## src/rtl/sr_pkg.sv

```systemverilog
// Shared types for the SR bank driver: FSM state encoding and per-bit SR command codes.
package sr_pkg;

  typedef enum logic [1:0] {
    IDLE   = 2'd0,
    PULSE  = 2'd1,
    SETTLE = 2'd2,
    DONE   = 2'd3
  } state_t;

  // {s, r} command codes for one flop
  localparam logic [1:0] SR_HOLD = 2'b00;
  localparam logic [1:0] SR_RST  = 2'b01;
  localparam logic [1:0] SR_SET  = 2'b10;
  localparam logic [1:0] SR_BAD  = 2'b11;

  // Never yields SR_BAD: a differing bit is either set or reset, never both.
  function automatic logic [1:0] sr_code(input logic tgt_bit, input logic diff_bit);
    if (!diff_bit) return SR_HOLD;
    return tgt_bit ? SR_SET : SR_RST;
  endfunction

endpackage

```

## src/rtl/sr_drv_cnt.sv

```systemverilog
// Loadable down-counter with a zero flag; saturates at zero so it can never wrap.
module sr_drv_cnt #(
  parameter int W = 2
) (
  input  logic         clk,
  input  logic         rst_n,
  input  logic         load,
  input  logic [W-1:0] load_val,
  input  logic         dec,
  output logic         zero
);

  logic [W-1:0] cnt;

  always_ff @(posedge clk or negedge rst_n) begin
    if (!rst_n) begin
      cnt <= '0;
    end else if (load) begin
      cnt <= load_val;
    end else if (dec && (cnt != '0)) begin
      cnt <= cnt - 1'b1;
    end
  end

  assign zero = (cnt == '0);

endmodule

```

## src/rtl/sr_bank_driver.sv

```systemverilog
// Drives a bank of SR flops toward a requested word with set/reset pulses, then
// waits for the q feedback to match or a timeout to expire, and reports the outcome.
module sr_bank_driver
  import sr_pkg::*;
#(
  parameter int WIDTH        = 8,
  parameter int PULSE_CYCLES = 1,
  parameter int TIMEOUT      = 4
) (
  input  logic             clk,
  input  logic             rst_n,
  input  logic             abort,
  input  logic             tgt_valid,
  input  logic [WIDTH-1:0] tgt_data,
  output logic             tgt_ready,
  input  logic [WIDTH-1:0] q_fb,
  output logic [WIDTH-1:0] s,
  output logic [WIDTH-1:0] r,
  output logic             busy,
  output logic             done,
  output logic             err,
  output logic [WIDTH-1:0] mismatch
);

  localparam int PW = $clog2(PULSE_CYCLES + 1);
  localparam int TW = $clog2(TIMEOUT + 1);
  localparam logic [PW-1:0] P_LOAD = PW'(PULSE_CYCLES - 1);
  localparam logic [TW-1:0] T_LOAD = TW'(TIMEOUT - 1);

  state_t           state_reg, state_next;
  logic [WIDTH-1:0] tgt_reg;
  logic [WIDTH-1:0] diff, s_load, r_load;
  logic             accept, match, timeout;
  logic             p_load, p_dec, p_zero;
  logic             t_load, t_dec, t_zero;

  assign diff    = tgt_data ^ q_fb;
  assign accept  = tgt_valid & tgt_ready;
  assign match   = (q_fb == tgt_reg);
  assign timeout = ~match & t_zero;

  genvar gi;
  generate
    for (gi = 0; gi < WIDTH; gi++) begin : g_code
      assign {s_load[gi], r_load[gi]} = sr_code(tgt_data[gi], diff[gi]);
    end
  endgenerate

  // Pulse counter runs PULSE_CYCLES-1 .. 0; settle counter runs TIMEOUT-1 .. 0.
  assign p_load = accept;
  assign p_dec  = (state_reg == PULSE);
  assign t_load = (state_reg == PULSE) & p_zero;
  assign t_dec  = (state_reg == SETTLE);

  sr_drv_cnt #(.W(PW)) u_pcnt (
    .clk      (clk),
    .rst_n    (rst_n),
    .load     (p_load),
    .load_val (P_LOAD),
    .dec      (p_dec),
    .zero     (p_zero)
  );

  sr_drv_cnt #(.W(TW)) u_tcnt (
    .clk      (clk),
    .rst_n    (rst_n),
    .load     (t_load),
    .load_val (T_LOAD),
    .dec      (t_dec),
    .zero     (t_zero)
  );

  always_ff @(posedge clk or negedge rst_n) begin
    if (!rst_n) begin
      state_reg <= IDLE;
    end else begin
      state_reg <= state_next;
    end
  end

  always_comb begin
    state_next = state_reg;
    case (state_reg)
      IDLE: begin
        if (accept) state_next = (diff == '0) ? DONE : PULSE;
      end
      PULSE: begin
        if (abort)       state_next = IDLE;
        else if (p_zero) state_next = SETTLE;
      end
      SETTLE: begin
        if (abort)                  state_next = IDLE;
        else if (match || timeout)  state_next = DONE;
      end
      DONE: state_next = IDLE;
      default: state_next = IDLE;
    endcase
  end

  always_comb begin
    tgt_ready = 1'b0;
    busy      = 1'b1;
    done      = 1'b0;
    case (state_reg)
      IDLE: begin
        tgt_ready = ~abort;
        busy      = 1'b0;
      end
      DONE:    done = 1'b1;
      default: ;
    endcase
  end

  // s/r are loaded only from disjoint masks and cleared on every exit from PULSE.
  always_ff @(posedge clk or negedge rst_n) begin
    if (!rst_n) begin
      s        <= '0;
      r        <= '0;
      tgt_reg  <= '0;
      err      <= 1'b0;
      mismatch <= '0;
    end else begin
      case (state_reg)
        IDLE: begin
          if (accept) begin
            tgt_reg  <= tgt_data;
            s        <= s_load;
            r        <= r_load;
            err      <= 1'b0;
            mismatch <= '0;
          end
        end
        PULSE: begin
          if (abort || p_zero) begin
            s <= '0;
            r <= '0;
          end
        end
        SETTLE: begin
          if (!abort && timeout) begin
            err      <= 1'b1;
            mismatch <= q_fb ^ tgt_reg;
          end
        end
        default: ;
      endcase
    end
  end

endmodule

```

## config.mk

```make
export PLATFORM = asap7
export DESIGN_NAME = sr_bank_driver
export DESIGN_NICKNAME = d
export VERILOG_FILES = /design/src/rtl/sr_pkg.sv /design/src/rtl/sr_drv_cnt.sv /design/src/rtl/sr_bank_driver.sv
export SDC_FILE = /design/constraint.sdc
export NUM_CORES = 1
export LEC_CHECK = 0
export BUFFER_PORTS_ARGS = -buffer_cell BUFx3_ASAP7_75t_R
export CORE_MARGIN = 1.2
export CORE_UTILIZATION = 55
export CORNER = BC
export CTS_CLUSTER_DIAMETER = 15
export CTS_CLUSTER_SIZE = 20
export DETAILED_ROUTE_END_ITERATION = 8
export PLACE_DENSITY = 0.81
export SLEW_MARGIN = 25
export SYNTH_ARGS = -nofsm -noshare
export SYNTH_HDL_FRONTEND = slang
export SYNTH_SLANG_ARGS = --single-unit
```

## constraint.sdc

```tcl
# times in ps, capacitances in fF
create_clock -name clk -period 205 [get_ports clk]
set_input_delay 10.25 -clock clk [delete_from_list [all_inputs] [get_ports clk]]
set_output_delay 10.25 -clock clk [all_outputs]
set_load 1 [all_outputs]
```

Word-level counts from Yosys, hierarchy flattened

Cells that the tools add are included.

Flip-flop bits (word level): 39
Bits of input ports: 20
Output and inout port bits: 28
Logic and storage cells: 86

Add/subtract/negate cells: 2
Equal/unequal tests: 9
Multiplexer cells: 41
Bitwise logic cells: 8
Reductions and logical operators: 18

Operators with widths:

| kind                  | number |
|---|---|
| $pmux W8 S2           | 3 |
| $mux W2               | 22 |
| $mux W8               | 5 |
| $xor A8 B8 Y8         | 2 |
| $reduce_and A3 Y1     | 3 |
| $eq A8 B8 Y1          | 1 |
| $logic_not A8 Y1      | 1 |
| $pmux W2 S4           | 1 |
| $reduce_bool A2 Y1    | 4 |
| $mux W1               | 7 |
| $mux W3               | 2 |
| $ne A2 B2 Y1 const B  | 3 |
| $ne A3 B3 Y1 const B  | 2 |
| $eq A2 B2 Y1 const B  | 2 |
| $and A1 B1 Y1         | 3 |
| $logic_and A1 B1 Y1   | 3 |
| $logic_not A3 Y1      | 1 |
| $not A1 Y1            | 3 |
| $reduce_bool A3 Y1    | 1 |
| $sub A3 B1 Y3 const B | 1 |
| $eq A2 B1 Y1 const B  | 1 |
| $logic_not A2 Y1      | 1 |
| $logic_or A1 B1 Y1    | 2 |
| $pmux W1 S2           | 1 |
| other kinds (3)       | 3 |

Depth between registers and ports, before layout

Gate-level depths: netlist (run 1).

Depth after elaboration: 7
Gate-level depth with buffers: 8
Mapped depth without buffers: 5

Hierarchy

From an unflattened synthesis (run 1), not the netlist that was laid out.

Cells, all modules: 209
Area, all modules: 30.487 µm²

By module, submodules not included:

| module              | instances | cells each | area an instance (µm²) | seq. area each (µm²) |
|---|---|---|---|---|
| sr_bank_driver      | 1         | 187        | 27.265                 | 13.268 |
| sr_drv_cnt (u_tcnt) | 1         | 18         | 2.537                  | 1.137 |
| sr_drv_cnt (u_pcnt) | 1         | 4          | 0.685                  | 0.379 |

Worst setup path before layout (run 1)

Ideal clock, no wire load.

Kind: flip-flop to flip-flop
From: register tgt_reg[4]
To: register mismatch[0]
Setup time: 14.6 ps
Data arrival time: 154.9 ps
Data required time: 190.4 ps
Setup slack: 35.4 ps
Cell stages (with the launch flop): 7
Path buffers: 1
Clock period less this slack: 169.6 ps
Cells stage by stage: DFFASRHQNx1 > XNOR2x2 > OR4x1 > NOR2x1 > OR4x1 > BUFx3 > AO21x2

Longest elaborated chain between the ends: 6

Ends and longest elaborated chain:

| element                     | line                  | text |
|---|---|---|
| start, declared             | sr_bank_driver.sv:31  | `logic [WIDTH-1:0] tgt_reg;` |
| start signal, assigned      | sr_bank_driver.sv:126 | `tgt_reg <= tgt_data;` |
| $eq A8 B8 Y1                | sr_bank_driver.sv:39  | `assign match = (q_fb == tgt_reg);` |
| $not A1 Y1                  | sr_bank_driver.sv:40  | `assign timeout = ~match & t_zero;` |
| $and A1 B1 Y1               | sr_bank_driver.sv:40  |  |
| $logic_and A1 B1 Y1         | sr_bank_driver.sv:140 | `if (!abort && timeout) begin` |
| $ne A2 B2 Y1 (no line)      | --                    |  |
| $reduce_and A3 Y1 (no line) | --                    |  |
| end signal, assigned        | sr_bank_driver.sv:142 | `mismatch <= q_fb ^ tgt_reg;` |
| end, declared               | sr_bank_driver.sv:22  | `output logic [WIDTH-1:0] mismatch` |

Every way passes these cells.
A chain may end at the register's enable or synchronous reset.

Worst setup path in the final report (run 1)

From: register state_reg[0]
To: register s[0]

Longest elaborated chain between the ends: 5
Elaborated cells between the ends (all ways): 9
Classes of those cells: 3 x eq/ne; 2 x mux; 1 x bitwise; 3 x reduce/logical

Ends and longest elaborated chain:

| element                     | line                                         | text |
|---|---|---|
| start, declared             | sr_bank_driver.sv:30                         | `state_t state_reg, state_next;` |
| start signal, assigned      | sr_bank_driver.sv:77                         | `state_reg <= state_next;` |
| $logic_not A2 Y1            | sr_bank_driver.sv:104, sr_bank_driver.sv:123 |  |
| $mux W1                     | sr_bank_driver.sv:104                        | `case (state_reg)` |
| $and A1 B1 Y1               | sr_bank_driver.sv:38                         | `assign accept = tgt_valid & tgt_ready;` |
| $ne A2 B2 Y1 (no line)      | --                                           |  |
| $reduce_and A3 Y1 (no line) | --                                           |  |
| end signal, assigned        | sr_bank_driver.sv:127                        | `s <= s_load;` |
| end, declared               | sr_bank_driver.sv:17                         | `output logic [WIDTH-1:0] s,` |

Several ways; a longest one is shown, not always the timed one.

==> impl_metrics.json, run 1 <==
{
  "multi_input_area_um2": 11.6,
  "fin_skew_ps": 3.05,
  "htreeDepth": 2,
  "ant_nets": 0,
  "clk_pin_slew_ps": 25,
  "cap_violations": 0,
  "power.leakage_nw": 18.8,
  "path_class": "reg2reg",
  "synth_area_leaders": "DFFASRHQNx1 49%, INVx1 7.0%, AO32x1 6.6%",
  "die_w_um": 9.80,
  "path_delay_family": "flip-flops",
  "diodes": 0,
  "crit_buf_inv": 2,
  "cts_tree": "done",
  "min_period_over_period": 0.962,
  "rr_worst_depth": 6,
  "wl_m3_um": 299,
  "synth.avg_cell_area_um2": 0.146,
  "status": "completed",
  "synth-seq-cells": 39,
  "crit_required_ps": 231,
  "root_buffer": "BUFx2",
  "design_area_um2": 39.6,
  "synth_cell_types": 31,
  "grt_setup_unrepaired": "false",
  "syn_inst": 207,
  "setup_violations": 0,
  "initial_utilization": 0.585,
  "yosys_warnings": 1,
  "hpwl_um": 419,
  "synth_top_cell_by_area": "DFFASRHQNx1",
  "arrival_ps": 224,
  "wl_m4_um": 72,
  "clockBufferDepth": 2,
  "max_stage_delay_ps": 53,
  "holdPathStages": 4,
  "path_cells": "BUFx3 > OR3x1 > AO21x2 > NAND2x2 > AO32x1 > BUFx2",
  "seq_area_um2": 14.8,
  "fp.dieH_um": 9.80,
  "dpl_cell_area_um2": 36.5,
  "gp_congestion": 0.507,
  "fin_util": 0.768,
  "clk_latency_ps": 38,
  "ir_worst_vdd_v": 0.00367,
  "endpoint_kind": "flip-flop",
  "dieArea_um2": 96.1,
  "fin_tns_setup_ps": 0,
  "drive_gt1_frac": 0.379,
  "ctsResizeCount": 0,
  "port_buffers": 47,
  "cp_max_fo": 16,
  "grt_pass1_vias": 2215,
  "areaGrowthSynthToFinish_pct": 31.4,
  "initialDrtViolationCount": 27,
  "holdPathEnd": "r[2]$_DFFE_PN0P_",
  "slew_headroom": 0.592,
  "grt_usage": 0.0810,
  "post-cts-setup-buffers": 0,
  "clkSinkCount": 39,
  "nNetsFinal": 351,
  "pin_count": 48,
  "hold_violations": 0,
  "grt_max_degree": 40,
  "synth_top_area_frac": 0.490,
  "r2r-start": "state_reg[0]$_DFFE_PN0P_",
  "r2r_slack_ps": 8,
  "layout_min_cycle_time_ps": 197,
  "fp-row-count": 26,
  "coreArea_um2": 51.6,
  "grt_overflow_total": 0,
  "critical_path.reg2reg.endpoint": "s[0]$_DFFE_PN0P_",
  "cellPowerDensity_nw_per_um2": 17200,
  "hold_ws_ps": 1.16,
  "drv_slew": 0,
  "drt-total-wl_um": 603,
  "async_flop_share": 1.00,
  "worst_pin_slew_ps": 131,
  "synth_ff_type": "DFFASRHQNx1",
  "fillerInstances": 246,
  "cts-buffers-inserted": 5,
  "start_kind": "flip-flop",
  "synth_top_cells_by_count": "48 x INVx1, 39 x DFFASRHQNx1, 21 x NOR2x1",
  "grt_pass1_wl_um": 1020,
  "slowest_stage": "DFFASRHQNx1",
  "wl_m2_um": 193,
  "post_drt_wl_per_cell_um": 1.58,
  "hold_class": "in2reg",
  "syn_area_um2": 30.2,
  "drc": 0,
  "hold_start": "tgt_data[2]",
  "ys_seq_area_frac": 0.490,
  "vias": 2314,
  "yosysMostFrequentCell": "INVx1",
  "clock.fmax_mhz": 5070,
  "drt_pass1_iterations": 4,
  "avgViaCountPerCell": 6.06
}
metrics by stage:
step | power (mW) | worst slack [ps] | instances
after detailed placement | 0.543 | 25.8 | 339
after floorplan | 0.485 | 35.4 | 245
after CTS | 0.683 | 10.3 | 382
after global routing | 0.707 | 3.61 | 382
final | 0.681 | 7.75 | 382
after global placement | 0.540 | 26.6 | 339
per-layer routing:
layer,global-route usage,vias up,part of all wire
M2,0.169,1203,0.32
M6,0,0,0
M3,0.160,186,0.50
M4,0.0316,35,0.12
M7,0,-,0
M1,-,890,-
M5,0.0359,0,0.063
what timing repair did:
action / CTS / global route
endpoints found under the hold margin: 64 / 0
setup endpoints to repair: 0 / 0
hold buffers: 37 / 0
worst max-delay path by stage:
| stage | start | endpoint | slack [ps] | depth (start not counted) |
|---|---|---|---|---|
| floorplan | tgt_reg[4]$_DFFE_PN0P_ | mismatch[0]$_DFFE_PN0P_ | 35 | 6 |
| global placement | state_reg[0]$_DFFE_PN0P_ | mismatch[1]$_DFFE_PN0P_ | 27 | 6 |
| detailed placement | state_reg[0]$_DFFE_PN0P_ | mismatch[1]$_DFFE_PN0P_ | 26 | 6 |
| CTS | state_reg[0]$_DFFE_PN0P_ | s[1]$_DFFE_PN0P_ | 10 | 6 |
| global route | state_reg[0]$_DFFE_PN0P_ | s[0]$_DFFE_PN0P_ | 4 | 6 |
| finish | state_reg[0]$_DFFE_PN0P_ | s[0]$_DFFE_PN0P_ | 8 | 6 |
cells by family after synthesis:
family	count (synthesis)	share of synthesized area
AO/OA/AOI/OAI	50	0.188
flip-flops	39	0.490
buffers and inverters	60	0.123
other	1	0.00145
XOR/XNOR	10	0.0546
AND/OR/NAND/NOR	47	0.142
where the power goes:
part | switching, mW | internal, mW | total (mW)
registers | 0.0306 | 0.266 | 0.296
logic | 0.120 | 0.140 | 0.260
clock network | 0.0893 | 0.0363 | 0.126
worst register-to-register path: cells and delay by family, from the launching register on:
family | cells | stage delay [ps]
buf+inv | 2 | 39
flops | 1 | 53
compound gates | 2 | 51
simple gates | 2 | 42
cells in the final DEF, fill, tap and decap left out, types with 2 or more instances in the layout:
cell type	Yosys	final
AND2x2	2	2
AND3x1	11	11
AND4x1	2	2
AO21x1	6	6
AO21x2	14	14
AO22x1	6	6
AO32x1	17	17
BUFx2	1	42
BUFx3	2	51
DFFASRHQNx1	39	39
INVx1	48	48
INVx4	1	2
NAND2x1	2	2
NOR2x1	21	21
OA211x2	2	2
OR3x1	2	2
OR4x1	6	6
TIEHIx1	1	39
XNOR2x1	3	3
XNOR2x2	5	5
XOR2x2	2	2
layout make-up:
class,count,area share
tie,39,0.0431
tap,52,0.0383
clock inverter,1,0.00221
clock buffer,5,0.00920
inverter,50,0.0567
sequential,39,0.373
multi-input combinational,107,0.293
timing repair buffer,89,0.184
(Power assumes the default switching activity.)
==> run 2, diff against run 1 <==
--- a/config.mk
+++ b/config.mk
@@ -9,7 +9,7 @@
 export CORE_MARGIN = 1.2
 export CORE_UTILIZATION = 55
 export CORNER = BC
-export CTS_CLUSTER_DIAMETER = 15
+export CTS_CLUSTER_DIAMETER = 40
 export CTS_CLUSTER_SIZE = 20
 export DETAILED_ROUTE_END_ITERATION = 8
 export PLACE_DENSITY = 0.81
==> constraint.sdc (replaced) <==
# times in ps, capacitances in fF
create_clock -name clk -period 201 [get_ports clk]
set_input_delay 10.05 -clock clk [delete_from_list [all_inputs] [get_ports clk]]
set_output_delay 10.05 -clock clk [all_outputs]
set_load 1 [all_outputs]
==> run 2 against run 1 <==
  * The run now ends with negative setup slack unresolved
  * Cell count rose by 0.52%
  * Clock-buffer cell count did not move
  * Wire length fell by 3.8%
  * Flip-flop and latch count did not move
  * Sequential power rose by 1%
==> impl_metrics.json, run 2 (synthesis results as in run 1) <==
{
  "status": "complete, but fails checks",
  "violations": "negative setup slack",
  "cts-buffers-inserted": 5,
  "pin_count": 48,
  "post_drt_wl_per_cell_um": 1.51,
  "hold_class": "in2reg",
  "gp_congestion": 0.515,
  "path_class": "reg2reg",
  "dieArea_um2": 96.1,
  "nNetsFinal": 353,
  "ant_nets": 0,
  "fillerInstances": 256,
  "fp-row-count": 26,
  "initialDrtViolationCount": 46,
  "clkSinkCount": 39,
  "endpoint_kind": "flip-flop",
  "hold_violations": 0,
  "fin_skew_ps": 3.51,
  "worst_slack_ps": -1.91,
  "grt_pass1_wl_um": 971,
  "hold_ws_ps": 1.94,
  "drt-total-wl_um": 580,
  "htreeDepth": 2,
  "final_common_cell": "BUFx3",
  "ir_worst_vdd_v": 0.00391,
  "setup_violations": 1,
  "diodes": 0,
  "final_cell_mix": "52 x BUFx3, 48 x INVx1, 43 x BUFx2",
  "grt_setup_unrepaired": "false",
  "hpwl_um": 405,
  "layout_min_cycle_time_ps": 203,
  "ctsResizeCount": 0,
  "layout.cells.non_filler": 384,
  "clk_latency_ps": 39,
  "grt_overflow_total": 0,
  "post-place-ws_ps": 19.5,
  "hold_start": "tgt_data[2]",
  "cap_violations": 0,
  "cp_max_fo": 43,
  "port_buffers": 47,
  "drive_gt1_frac": 0.383,
  "clk_pin_slew_ps": 25,
  "grt_pass1_vias": 2161,
  "cellPowerDensity_nw_per_um2": 17500,
  "avgViaCountPerCell": 6.03,
  "areaGrowthSynthToFinish_pct": 31.9,
  "power.leakage_nw": 19.0,
  "slew_headroom": 0.617,
  "clockBufferDepth": 2,
  "vias": 2317,
  "arrival_ps": 230,
  "start_kind": "flip-flop",
  "drt_pass1_iterations": 4,
  "r2r-start": "state_reg[0]$_DFFE_PN0P_",
  "dpl_cell_area_um2": 36.6,
  "die_w_um": 9.80,
  "clock.fmax_mhz": 4930,
  "initial_utilization": 0.585,
  "multi_input_area_um2": 11.6,
  "coreArea_um2": 51.6,
  "drv_slew": 0,
  "drc": 0,
  "dp_cells": 340,
  "design_area_um2": 39.8,
  "seq_area_um2": 14.8,
  "worstSetupStartpoint": "state_reg[0]$_DFFE_PN0P_",
  "cts_tree": "done",
  "fp.dieH_um": 9.80,
  "power_uw": 695,
  "worst_pin_slew_ps": 123,
  "min_period_over_period": 1.01,
  "grt_usage": 0.0774,
  "crit_required_ps": 228,
  "root_buffer": "BUFx2",
  "grt_max_degree": 44
}
-- run 2: metrics by stage --
stage               TNS [ps]   util
CTS                        0  0.769
global placement           0  0.709
finish                 -1.91  0.771
floorplan                  0      -
detailed placement         0  0.709
global route               0  0.771
-- run 2: timing repair --
item                      in CTS  in global routing
hold endpoints to repair      64                  2
hold buffers                  36                  2
setup buffers                  0                  0
-- run 2: path summary, 6_finish.rpt --
path / end / slack, ps / cells past startpoint
min in group asynchronous: tgt_reg[3]$_DFFE_PN0P_ / 11 / 3
max in group asynchronous: s[5]$_DFFE_PN0P_ / 163 / 3
setup reg to reg: r[3]$_DFFE_PN0P_ / -2 / 6
hold / removal: r[2]$_DFFE_PN0P_ / 2 / 4
setup / recovery: r[3]$_DFFE_PN0P_ / -2 / 6
hold reg to reg: err$_DFFE_PN0P_ / 38 / 1
-- run 2: where the power goes --
| part | switching [mW] | leakage, nW | internal [mW] | total, mW |
|---|---|---|---|---|
| clock | 0.0918 | 0.283 | 0.0370 | 0.129 |
| sequential | 0.0296 | 4.19 | 0.271 | 0.300 |
| combinational | 0.123 | 14.5 | 0.143 | 0.266 |
-- run 2: per-layer routing --
metal | track usage | vias to the layer above | part of all wire | routed length, um
M6 | 0 | 0 | 0 | 0
M3 | 0.155 | 192 | 0.49 | 285
M7 | 0 | - | 0 | 0
M1 | - | 894 | - | -
M4 | 0.0246 | 34 | 0.13 | 73
M5 | 0.0354 | 0 | 0.052 | 30
M2 | 0.163 | 1197 | 0.33 | 190
-- run 2: area by class of cell --
class                   count  share of cell area
multi-input cells         107               0.292
repair buffers             91               0.188
tie cells                  39              0.0429
well taps                  52              0.0381
clock buffers               5             0.00916
inverters                  50              0.0565
clock inverters             1             0.00220
flip-flops and latches     39               0.372
-- run 2: worst max-delay path: stages (launching register included) --
cell and delay, ps:
DFFASRHQNx1 66, INVx4 13, AO21x2 15, AND3x1 20, BUFx6f 22, AO32x1 23
BUFx2 13
==> run 3, diff against run 2 <==
--- a/config.mk
+++ b/config.mk
@@ -7,12 +7,12 @@
 export LEC_CHECK = 0
 export BUFFER_PORTS_ARGS = -buffer_cell BUFx3_ASAP7_75t_R
 export CORE_MARGIN = 1.2
-export CORE_UTILIZATION = 55
+export CORE_UTILIZATION = 50
 export CORNER = BC
 export CTS_CLUSTER_DIAMETER = 40
 export CTS_CLUSTER_SIZE = 20
 export DETAILED_ROUTE_END_ITERATION = 8
-export PLACE_DENSITY = 0.81
+export PLACE_DENSITY = 0.75
 export SLEW_MARGIN = 25
 export SYNTH_ARGS = -nofsm -noshare
 export SYNTH_HDL_FRONTEND = slang
==> run 3 against run 2 <==
  * Combinational power up 7%
  * Clock-buffer cell count rose by 2
  * Core utilization fell by 6.4 points
  * Critical path depth is the same
  * First-iteration DRC count increased by 4.3%
  * Critical endpoint is now r[4]$_DFFE_PN0P_
  * The flow now finishes without violations
==> impl_metrics.json, run 3 (synthesis results as in run 1) <==
{
  "switching_power_uw": 259,
  "wl_m3_um": 321,
  "clk_latency_ps": 41,
  "fp.dieH_um": 10.2,
  "areaGrowthSynthToFinish_pct": 36.9,
  "drc": 0,
  "pin_count": 48,
  "power_frac_clock": 0.250,
  "slew_headroom": 0.573,
  "min_period_over_period": 0.952,
  "hold_start": "q_fb[4]",
  "cts_tree": "done",
  "wl_m4_um": 82,
  "clockBufferDepth": 2,
  "grt_pass1_wl_um": 1040,
  "layout.cells.non_filler": 402,
  "drive_gt1_frac": 0.408,
  "p_seq_frac": 0.384,
  "vias": 2445,
  "clkSinkCount": 39,
  "clock.fmax_mhz": 5230,
  "worstSetupStartpoint": "state_reg[0]$_DFFE_PN0P_",
  "ir_worst_vdd_v": 0.00506,
  "final_common_cell": "BUFx3",
  "coreArea_um2": 58.4,
  "drt_pass1_iterations": 4,
  "swShare": 0.333,
  "path_class": "reg2reg",
  "drv_slew": 0,
  "grt_max_degree": 40,
  "fin_tns_setup_ps": 0,
  "initialDrtViolationCount": 48,
  "arrival_ps": 218,
  "crit_required_ps": 228,
  "layout_min_cycle_time_ps": 191,
  "holdPathStages": 4,
  "worst_pin_slew_ps": 137,
  "intPower_uw": 519,
  "nNetsFinal": 365,
  "ant_nets": 0,
  "cellPowerDensity_nw_per_um2": 18900,
  "hold_ws_ps": 1.33,
  "cap_violations": 0,
  "r2r-start": "state_reg[0]$_DFFE_PN0P_",
  "grt_pass1_vias": 2289,
  "gp_congestion": 0.510,
  "dieArea_um2": 103,
  "avgViaCountPerCell": 6.08,
  "rr_worst_depth": 6,
  "fin_skew_ps": 4.07,
  "port_buffers": 47,
  "cts-buffers-inserted": 5,
  "clk_pin_slew_ps": 28,
  "grt_overflow_total": 0,
  "fillerInstances": 322,
  "htreeDepth": 2,
  "grt_setup_unrepaired": "false",
  "final_cell_mix": "56 x BUFx3, 50 x BUFx2, 48 x INVx1",
  "setup_violations": 0,
  "die_w_um": 10.2,
  "power.leakage_nw": 20.2,
  "initial_utilization": 0.516,
  "post_drt_wl_per_cell_um": 1.58,
  "critical_path.reg2reg.endpoint": "r[4]$_DFFE_PN0P_",
  "dp_cells": 346,
  "status": "completed",
  "fp-row-count": 28,
  "cp_max_fo": 8,
  "grt_usage": 0.0782,
  "hpwl_um": 429,
  "endpoint_kind": "flip-flop",
  "combPwrFrac": 0.366,
  "holdPathEnd": "s[4]$_DFFE_PN0P_",
  "hold_class": "in2reg",
  "r2r_slack_ps": 10,
  "drt-total-wl_um": 637,
  "wl_m2_um": 210,
  "hold_violations": 0,
  "root_buffer": "BUFx2",
  "diodes": 0,
  "start_kind": "flip-flop"
}
-- run 3: power groups by stage --
| stage | registers, mW | clock network, mW | logic [mW] |
|---|---|---|---|
| 5_1_grt | 0.302 | 0.203 | 0.297 |
| 3_5_place_dp | 0.306 | 0 | 0.254 |
| 2_1_floorplan | 0.305 | 0 | 0.190 |
| 6_report | 0.299 | 0.195 | 0.285 |
| 4_1_cts | 0.299 | 0.195 | 0.276 |
| 3_3_place_gp | 0.305 | 0 | 0.251 |
-- run 3: how the worst max path moves through the flow --
stage                                   end  slack, ps
finish                     r[4]$_DFFE_PN0P_         10
global route               s[4]$_DFFE_PN0P_          5
CTS                        r[3]$_DFFE_PN0P_          4
detailed placement         r[0]$_DFFE_PN0P_         21
global placement    mismatch[3]$_DFFE_PN0P_         23
floorplan           mismatch[0]$_DFFE_PN0P_         31
-- run 3: timing repair --
| action | in CTS | in global routing |
|---|---|---|
| setup buffers | 0 | 3 |
| endpoints found under the hold margin | 64 | 3 |
| endpoints found under the setup margin | 0 | 1 |
| hold buffers | 42 | 3 |
| gates resized for setup | 0 | 0 |
-- run 3: metrics by stage --
stage / instance area, um^2 / utilization / setup WS, ps / total power, mW
2_1_floorplan: 31.8 / - / 31.4 / 0.495
4_1_cts: 40.8 / 0.698 / 4.47 / 0.770
5_1_grt: 41.3 / 0.707 / 5.03 / 0.802
6_report: 41.3 / 0.707 / 9.74 / 0.778
3_3_place_gp: 36.8 / 0.631 / 23.4 / 0.556
3_5_place_dp: 36.8 / 0.631 / 20.9 / 0.560
-- run 3: cell type report --
type	count	area (um^2)	area share
Clock inverter	1	0.0729	0.00177
Tie cell	39	1.71	0.0413
Clock buffer	7	0.773	0.0187
Multi-Input combinational cell	107	11.6	0.281
Sequential cell	39	14.8	0.358
Tap cell	56	1.63	0.0395
Inverter	50	2.25	0.0544
Timing Repair Buffer	103	8.47	0.205
-- run 3: layer usage --
metal  share of wire  vias to the layer above  global-route usage
M4              0.13                       33              0.0317
M1                 -                      919                   -
M2              0.33                     1328               0.164
M5             0.035                        0              0.0241
M3              0.50                      165               0.161
M6                 0                        0                   0
M7                 0                        -                   0
-- run 3: critical path, cell delays in order (launching register included) --
cell,delay (ps)
DFFASRHQNx1,57
BUFx3,23
OR3x1,21
AO21x2,22
NAND2x2,17
BUFx6f,17
AO32x1,18
